$ cat src/rtl/pb_conditioner.sv
// Push-button conditioner: per button, a two-flop synchroniser, a counter
// debounce, one-cycle press/release pulses and an auto-repeat strobe while
// the button is held. Every bit is an independent copy of the same slice.
//
// Handshake note: there is no valid/ready traffic here. Outputs are plain
// registered levels and single-cycle pulses, so a consumer simply samples
// them every clock.
//
// The release pulse port is named release_o because "release" is a reserved
// word in SystemVerilog.
module pb_conditioner #(
    parameter int N_BTN           = 5,
    parameter int DEBOUNCE_CYCLES = 250000,
    parameter int REPEAT_DELAY    = 25000000,
    parameter int REPEAT_PERIOD   = 5000000
) (
    input  logic             clk,
    input  logic             rst_n,
    input  logic [N_BTN-1:0] pb,
    output logic [N_BTN-1:0] level,
    output logic [N_BTN-1:0] press,
    output logic [N_BTN-1:0] release_o,
    output logic [N_BTN-1:0] strobe
);

    localparam int DB_W     = $clog2(DEBOUNCE_CYCLES + 1);
    localparam int HOLD_MAX = (REPEAT_DELAY > REPEAT_PERIOD) ? REPEAT_DELAY : REPEAT_PERIOD;
    localparam int HOLD_W   = $clog2(HOLD_MAX + 1);

    localparam logic [DB_W-1:0]   DB_LAST     = DB_W'(DEBOUNCE_CYCLES - 1);
    localparam logic [DB_W-1:0]   DB_ONE      = DB_W'(1);
    localparam logic [HOLD_W-1:0] DELAY_LAST  = HOLD_W'(REPEAT_DELAY);
    localparam logic [HOLD_W-1:0] PERIOD_LAST = HOLD_W'(REPEAT_PERIOD);
    localparam logic [HOLD_W-1:0] HOLD_ONE    = HOLD_W'(1);

    typedef enum logic [1:0] {
        RPT_IDLE   = 2'd0,
        RPT_DELAY  = 2'd1,
        RPT_REPEAT = 2'd2
    } rpt_state_e;

    // Per-button auto-repeat state, gathered in one vector for observation.
    logic [N_BTN-1:0][1:0] rpt_state_dbg;

    logic [N_BTN-1:0] s1_q;
    logic [N_BTN-1:0] s2_q;

    // Two-flop synchroniser for the asynchronous button pins.
    always_ff @(posedge clk or negedge rst_n) begin
        if (!rst_n) begin
            s1_q <= '0;
            s2_q <= '0;
        end else begin
            s1_q <= pb;
            s2_q <= s1_q;
        end
    end

    for (genvar i = 0; i < N_BTN; i++) begin : g_btn
        logic [DB_W-1:0]   db_cnt_q, db_cnt_d;
        logic              level_q, level_d;
        logic              press_q, release_q, strobe_q;
        logic              rise, fall;
        rpt_state_e        state_q, state_d;
        logic [HOLD_W-1:0] hold_q, hold_d;
        logic              rpt_fire;

        // Debounce: count consecutive disagreeing cycles, flip level on the last one.
        always_comb begin
            db_cnt_d = db_cnt_q;
            level_d  = level_q;
            rise     = 1'b0;
            fall     = 1'b0;
            if (s2_q[i] == level_q) begin
                db_cnt_d = '0;
            end else if (db_cnt_q == DB_LAST) begin
                db_cnt_d = '0;
                level_d  = s2_q[i];
                rise     = s2_q[i];
                fall     = ~s2_q[i];
            end else begin
                db_cnt_d = db_cnt_q + DB_ONE;
            end
        end

        // Auto-repeat next state; a release always wins over a due repeat.
        always_comb begin
            state_d  = state_q;
            hold_d   = hold_q;
            rpt_fire = 1'b0;
            if (fall) begin
                state_d = RPT_IDLE;
                hold_d  = '0;
            end else begin
                case (state_q)
                    RPT_IDLE: begin
                        if (rise && (REPEAT_DELAY != 0)) begin
                            state_d = RPT_DELAY;
                            hold_d  = HOLD_ONE;
                        end
                    end
                    RPT_DELAY: begin
                        if (hold_q == DELAY_LAST) begin
                            rpt_fire = 1'b1;
                            state_d  = RPT_REPEAT;
                            hold_d   = HOLD_ONE;
                        end else begin
                            hold_d = hold_q + HOLD_ONE;
                        end
                    end
                    RPT_REPEAT: begin
                        if (hold_q == PERIOD_LAST) begin
                            rpt_fire = 1'b1;
                            hold_d   = HOLD_ONE;
                        end else begin
                            hold_d = hold_q + HOLD_ONE;
                        end
                    end
                    default: begin
                        state_d = RPT_IDLE;
                        hold_d  = '0;
                    end
                endcase
            end
        end

        // State and registered pulse outputs for this button.
        always_ff @(posedge clk or negedge rst_n) begin
            if (!rst_n) begin
                db_cnt_q  <= '0;
                level_q   <= 1'b0;
                press_q   <= 1'b0;
                release_q <= 1'b0;
                strobe_q  <= 1'b0;
                state_q   <= RPT_IDLE;
                hold_q    <= '0;
            end else begin
                db_cnt_q  <= db_cnt_d;
                level_q   <= level_d;
                press_q   <= rise;
                release_q <= fall;
                strobe_q  <= rise | rpt_fire;
                state_q   <= state_d;
                hold_q    <= hold_d;
            end
        end

        assign level[i]         = level_q;
        assign press[i]         = press_q;
        assign release_o[i]     = release_q;
        assign strobe[i]        = strobe_q;
        assign rpt_state_dbg[i] = state_q;
    end

endmodule

$ cat config.mk
export PLATFORM = ihp-sg13g2
export DESIGN_NAME = pb_conditioner
export DESIGN_NICKNAME = d
export VERILOG_FILES = /design/src/rtl/pb_conditioner.sv
export SDC_FILE = /design/constraint.sdc
export NUM_CORES = 1
export LEC_CHECK = 0
export BUFFER_PORTS_ARGS = -buffer_cell sg13g2_buf_2
export CORE_ASPECT_RATIO = 1.5
export CORE_UTILIZATION = 30
export DETAILED_ROUTE_END_ITERATION = 12
export GPL_ROUTABILITY_DRIVEN = 0
export GPL_TIMING_DRIVEN = 0
export PLACE_DENSITY = 0.56
export SYNTH_ARGS = -nofsm -noshare
export SYNTH_HDL_FRONTEND = slang
export SYNTH_SLANG_ARGS = --single-unit
$ cat constraint.sdc
create_clock -name clk -period 1.6 [get_ports clk]
set_clock_uncertainty 0.2 [all_clocks]
set_input_delay 0.32 -clock clk [delete_from_list [all_inputs] [get_ports clk]]
set_output_delay 0.32 -clock clk [all_outputs]
set_load 0.05 [all_outputs]
==> results.yml, run 1 <==
outcome:
  outcome: "complete, but fails checks"
  violations: "setup timing"
synthesis:
  top_reg_cell_synth: "dfrbpq_1"
  synthDominantAreaCellType: "dfrbpq_1"
  synth_seq_cells: 255
  synth-compound-area-share_pct: 9.643
  yosysUniqueCellTypes: 36
  synthesis.nets: 1628
  yosysWarningCount: 1
  syn_area_per_cell_um2: 15.88
  synth_top_cells_by_area: "dfrbpq_1 (49%), nor2_1 (5.4%), xnor2_1 (4.2%)"
  synth_xor_xnor_area_share_pct: 7.670
  synthesis.instances: 1621
  post_synth_mux_area_share_pct: 0.1410
  synth_top_cell_area_share_pct: 48.54
  synth_area_um2: 25740
  ys_seq_area_share_pct: 48.54
  main_combinational_cell_family_by_area_after_synthesis: "simple AND/OR/NAND/NOR gates"
  post_synth_and_or_nand_nor_area_fraction_pct: 27.68
drt:
  ant_nets: 0
  routed_wire_length_per_instance_um: 24.96
  dr_wl_metal3_um: 17610
  top_layer: "Metal5"
  drc_errors: 0
  vias: 12405
  vias_per_cell: 6.371
  drtPass1Iterations: 5
  drt_wl_total_um: 48600
  wl_metal4_um: 1459
  detail_route.iter0.violations: 650
  metal2Wirelength_um: 29530
place:
  dp_cells: 1726
  placement.setup.worst_slack_ps: -585.7
  post_place_cell_area_um2: 26630
  dp_hpwl_um: 33150
  port-buffer-count: 26
final_layout:
  sequential_cell_area_um2: 12560
  stdcell_count: 1947
  final_cell_mix: "buf_1 (267), dfrbpq_1 (215), nor2_1 (173)"
  nNetsFinal: 1955
  design_area_um2: 31440
  end_of_flow_core_utilization_pct: 37.09
  layout-drive-gt1-share_pct: 19.05
  area_growth_syn_to_layout_pct: 22.16
  n_antenna_cell: 0
  mostFrequentLayoutCell: "buf_1"
  fillers: 5314
  multi_input_area_um2: 12290
global_routing:
  first_global_vias: 12147
  grt_first_pass_wirelength_um: 77290
  grt_antenna_before_repair: 0
  grt_use_total_pct: 5.754
  grt.overflow.total: 0
  grt_max_degree: 9
clock_tree:
  cts.reportedPaths.clkPinSlew_ps: 20
  worstSkewPairLatency_ps: 260
  tritoncts: "done"
  clockBufferDepth: 3
  tritoncts_buffer_count: 41
  ctsHtreeMaxLevel: 3
  root_buffer: "buf_16"
  tritoncts_num_sinks: 255
timing:
  final_hold_viol_count: 0
  worst-slew-pin-transition_ps: 295.9
  clock.fmax_mhz: 580.0
  min_period_over_period_pct: 107.8
  rsz0062_at_grt: "yes"
  period_minus_slack_ps: 1724
  maxSlewHeadroom_pct: 88.20
  fanout_violations: 0
  timing_max_transition_violations_final: 0
  report.final.setup_viol: 51
  setup_ws_ps: -124.2
setup_path:
  worst-setup-path-type: "reg -> reg"
  critical_path_peak_fanout: 7
  timing.rr.end: "g_btn[0].hold_q[21]$_DFFE_PN0P_"
  worst_r2r_path_depth: 11
  worstPathRequired_ps: 1550
  critPathLaunch: "g_btn[0].db_cnt_q[5]$_DFF_PN0_"
  cp-start-kind: "flop"
  timing.reg2reg.setup_slack_ps: -120
  worst-endpoint-arrival_ps: 1670
  worst_setup_path_endpoint: "g_btn[0].hold_q[21]$_DFFE_PN0P_"
  setup.worst_path.end_class: "flop"
  r2r_start: "g_btn[0].db_cnt_q[5]$_DFF_PN0_"
min_path:
  worst_hold_path_type: "reg -> reg"
power:
  p_total_w: 0.01460
  cell_leakage_power_nw: 3516
  maximum_vdd_drop_uv: 10070
  power_density_nw_per_um2: 464.2
die:
  design.core.area_um2: 84770
  num_io_pins: 27
  starting_density_pct: 30.36
  floorplan.die.height_um: 393.7
  tapcell_count: 0
  fp.dieArea_um2: 107900
  dieWidth_um: 274.2
  rows: 94
run:
  maxCapViolCount: 0
-- worst min path at each step --
stage                                   startpoint                             end  slack (ps)  cells past startpoint
finish                g_btn[1].level_q$_DFFE_PN0P_      g_btn[1].press_q$_DFF_PN0_         100                      1
global route          g_btn[1].level_q$_DFFE_PN0P_      g_btn[1].press_q$_DFF_PN0_         120                      1
CTS                 g_btn[2].db_cnt_q[0]$_DFF_PN0_  g_btn[2].db_cnt_q[0]$_DFF_PN0_         110                      1
detailed placement               s1_q[3]$_DFF_PN0_               s2_q[3]$_DFF_PN0_         -10                      0
global placement                 s1_q[2]$_DFF_PN0_               s2_q[2]$_DFF_PN0_         -20                      0
floorplan                        s1_q[0]$_DFF_PN0_               s2_q[0]$_DFF_PN0_         -20                      0
-- worst max-delay path, cell delays in order (launching register included) --
cell and delay [ps]:
dfrbpq_2 200, nor4_2 140, nand4_1 140, buf_2 130, nor4_2 160, buf_2 130
buf_2 90, buf_8 80, nor2_2 50, nor3_2 140, buf_8 120, nor2_1 30
-- metrics by stage --
stage | hold slack, ps | setup TNS, ps
6_report | 97.62 | -3576
5_1_grt | 119.5 | -8645
4_1_cts | 109.7 | -2790
3_5_place_dp | -14.96 | -42220
3_3_place_gp | -15.47 | -621100
2_1_floorplan | -16.42 | -23.96
-- what timing repair did --
action	CTS	global route
endpoints found under the setup margin	146	163
resized for setup	145	141
pin swaps	88	133
setup buffers	127	91
hold buffers	10	0
endpoints found under the hold margin	10	0
-- report_power, final --
group | switching [W] | internal [W]
combinational | 0.000154 | 0.0000687
clock | 0.00194 | 0.00373
sequential | 0.0000184 | 0.00868
-- routing by layer --
| layer | vias to the layer above | GRT usage (%) |
|---|---|---|
| Metal5 | - | 0 |
| Metal4 | 2 | 0.01991 |
| Metal3 | 279 | 7.370 |
| Metal2 | 5711 | 16.67 |
| Metal1 | 6413 | - |
-- area by class of cell --
class,instances,area share [%]
plain buffers,106,3.284
clock buffers,41,5.915
clock inverters,1,0.01731
inverters,72,1.275
multi-input cells,1150,39.09
flip-flops and latches,255,39.96
repair buffers,322,10.46
-- sequential cells by signal (all words and copies together), names as in the netlist --
signal / count
g_btn.level_q: 5
g_btn.state_q: 10
g_btn.db_cnt_q: 90
s1_q: 5
g_btn.hold_q: 125
g_btn.press_q: 5
s2_q: 5
g_btn.strobe_q: 5
g_btn.release_q: 5
-- synthesized netlist by cell type, drive strengths merged, types with 32 or more instances --
| cell | number |
|---|---|
| a21o | 33 |
| a21oi | 100 |
| and2 | 50 |
| buf | 144 |
| dfrbpq | 255 |
| inv | 72 |
| nand2 | 113 |
| nand3 | 63 |
| nand4 | 72 |
| nor2 | 191 |
| nor3 | 52 |
| nor4 | 47 |
| o21ai | 107 |
| or3 | 32 |
| xnor2 | 74 |
| xor2 | 62 |
-- kinds of logic after synthesis --
| logic type | count (synthesis) |
|---|---|
| AO/OA/AOI/OAI | 253 |
| flip-flops | 255 |
| AND/OR/NAND/NOR | 759 |
| buffers and inverters | 216 |
| XOR/XNOR | 136 |
| multiplexers | 2 |
Power figures use the tool's default switching activity.
==> run 2: changes to the inputs <==
--- a/config.mk
+++ b/config.mk
@@ -7,6 +7,7 @@
 export LEC_CHECK = 0
 export BUFFER_PORTS_ARGS = -buffer_cell sg13g2_buf_2
 export CORE_ASPECT_RATIO = 1.5
+export CORE_MARGIN = 20
 export CORE_UTILIZATION = 30
 export DETAILED_ROUTE_END_ITERATION = 12
 export GPL_ROUTABILITY_DRIVEN = 0
==> run 2 against run 1 <==
- the run still ends with setup timing unresolved
- clock-buffer cell count did not move
- clock power barely moved
- critical path type unchanged
- wire length rose by 1.4%
==> results.yml, run 2 (synthesis gave the netlist of run 1 again) <==
setup_path:
  cpMostUsedCell: "buf_8"
  worst-endpoint-arrival_ps: 1630
  critical_path_peak_fanout: 7
  worstPathCellList: "and4_1, nand4_1, buf_4, or4_1, buf_8, a21o_1, buf_8, or3_1, a21oi_2"
  cp_top_family: "simple AND/OR/NAND/NOR gates"
  worstPathRequired_ps: 1540
  cp-start-kind: "flop"
  cpMaxStageDelayCell: "or4_1"
  cpPeakStageDelay_ps: 230
  worst-setup-path-type: "reg -> reg"
  setup.worst_path.end_class: "flop"
  worst-path-buf-inv: 3
final_layout:
  n_antenna_cell: 0
  layout-drive-gt1-share_pct: 19.75
  fillers: 5349
  stdcell_count: 1965
  final_cell_mix: "buf_1 (276), dfrbpq_1 (213), nor2_1 (167)"
  largest-register: "g_btn.hold_q"
  nNetsFinal: 1973
  biggestRegsByFlops: "g_btn.hold_q x125, g_btn.db_cnt_q x90, g_btn.state_q x10"
  area_growth_syn_to_layout_pct: 22.85
  multi_input_area_um2: 12290
  sequential_cell_area_um2: 12570
  largest_register_ffs: 125
  mostFrequentLayoutCell: "buf_1"
drt:
  drt_wl_total_um: 49270
  drtPass1Iterations: 5
  vias: 12535
  drc_errors: 0
  detail_route.iter0.violations: 690
  vias_per_cell: 6.379
  ant_nets: 0
  routed_wire_length_per_instance_um: 25.07
power:
  maximum_vdd_drop_uv: 5416
  power_density_nw_per_um2: 462.2
  cell_leakage_power_nw: 3498
die:
  rows: 94
  tapcell_count: 0
  fp.dieArea_um2: 111300
  starting_density_pct: 30.36
  design.core.area_um2: 84770
  floorplan.die.height_um: 398.7
  dieWidth_um: 279.2
  num_io_pins: 27
global_routing:
  grt.overflow.total: 0
  grt_first_pass_wirelength_um: 77840
  grt_use_total_pct: 5.663
  first_global_vias: 12211
  grt_max_degree: 9
  grt_antenna_before_repair: 1
timing:
  period_minus_slack_ps: 1689
  rsz0062_at_grt: "yes"
  worst-slew-pin-transition_ps: 294.1
  report.final.setup_viol: 41
  timing_max_transition_violations_final: 0
  min_period_over_period_pct: 105.6
  fanout_violations: 0
  clock.fmax_mhz: 592.0
  setup-tns-final_ps: -1282
  final_hold_viol_count: 0
  maxSlewHeadroom_pct: 88.27
  setup_ws_ps: -89.22
clock_tree:
  root_buffer: "buf_16"
  clockBufferDepth: 3
  cts.reportedPaths.clkPinSlew_ps: 30
  tritoncts: "done"
  tritoncts_num_sinks: 255
  ctsHtreeMaxLevel: 3
  tritoncts_buffer_count: 41
  worstSkewPairLatency_ps: 270
outcome:
  violations: "setup timing"
  outcome: "complete, but fails checks"
run:
  maxCapViolCount: 0
place:
  dp_hpwl_um: 33500
  port-buffer-count: 26
  dp_cells: 1726
  placement.setup.worst_slack_ps: -589.9
min_path:
  worst_hold_path_type: "reg -> reg"
==> run 2: cell types whose count changed in the layout (fill, tap and decap cells not counted), moves of 3 or more <==
| cell | delta |
|---|---|
| a21oi_1 | +5 |
| buf_8 | +11 |
| buf_4 | -4 |
| nor2_2 | +6 |
| a21oi_2 | -5 |
| buf_2 | +6 |
| buf_16 | -3 |
| buf_1 | +9 |
| nor2_1 | -6 |
==> run 2: through the flow <==
step | hold WS (ps) | cell area (um2) | utilization (%) | power, W
6_report | 10.66 | 31620 | 37.30 | 0.01462
4_1_cts | 14.55 | 30520 | 36.01 | 0.01470
3_5_place_dp | -14.36 | 26630 | 31.42 | 0.008958
3_3_place_gp | -15.31 | 26060 | 30.74 | 0.008987
5_1_grt | 17.48 | 31620 | 37.30 | 0.01496
2_1_floorplan | -16.42 | 25820 | - | 0.008817
==> run 2: worst reg2reg max path, stage by stage, from the launching register on <==
cell and delay (ps):
dfrbpq_2 180, and4_1 180, nand4_1 110, buf_4 110, or4_1 230, buf_8 100, a21o_1 140, buf_8 90
or3_1 150, a21oi_2 70
==> run 2: layout make-up <==
cell class	instances	area share, %
plain buffers	99	3.018
repair buffers	347	11.18
multi-input cells	1150	38.88
flip-flops and latches	255	39.75
clock buffers	41	5.882
inverters	72	1.274
clock inverters	1	0.01721
==> run 2: worst paths after layout <==
path	slack (ps)	end	from	cells after the start
worst max-delay path	-90	g_btn[1].hold_q[20]$_DFFE_PN0P_	g_btn[1].db_cnt_q[0]$_DFF_PN0_	9
worst min-delay path	10	s2_q[4]$_DFF_PN0_	s1_q[4]$_DFF_PN0_	0
worst max register to register	-90	g_btn[1].hold_q[20]$_DFFE_PN0P_	g_btn[1].db_cnt_q[0]$_DFF_PN0_	9
worst min register to register	10	s2_q[4]$_DFF_PN0_	s1_q[4]$_DFF_PN0_	0
max in group asynchronous	110	g_btn[0].level_q$_DFFE_PN0P_	rst_n	5
min in group asynchronous	480	g_btn[1].hold_q[2]$_DFFE_PN0P_	rst_n	3
==> run 2: report_power, final <==
group          switching (W)  internal (W)  total (W)
clock                0.00196       0.00373    0.00570
sequential         0.0000189       0.00868    0.00870
combinational       0.000151     0.0000671   0.000219
==> run 2: layer usage <==
metal | part of all wire (%) | routed length [um] | global-route usage (%)
Metal5 | 0.035 | 17 | 0
Metal4 | 3.4 | 1689 | 0.1028
Metal3 | 36 | 17710 | 7.407
Metal2 | 61 | 29850 | 15.99
==> run 2: repair_timing <==
item / 4_1_cts / 5_1_grt
setup buffers: 146 / 102
gates resized for setup: 173 / 141
pin swaps: 102 / 124
hold buffers: 9 / 0
endpoints found under the setup margin: 146 / 169
hold endpoints to repair: 9 / 0
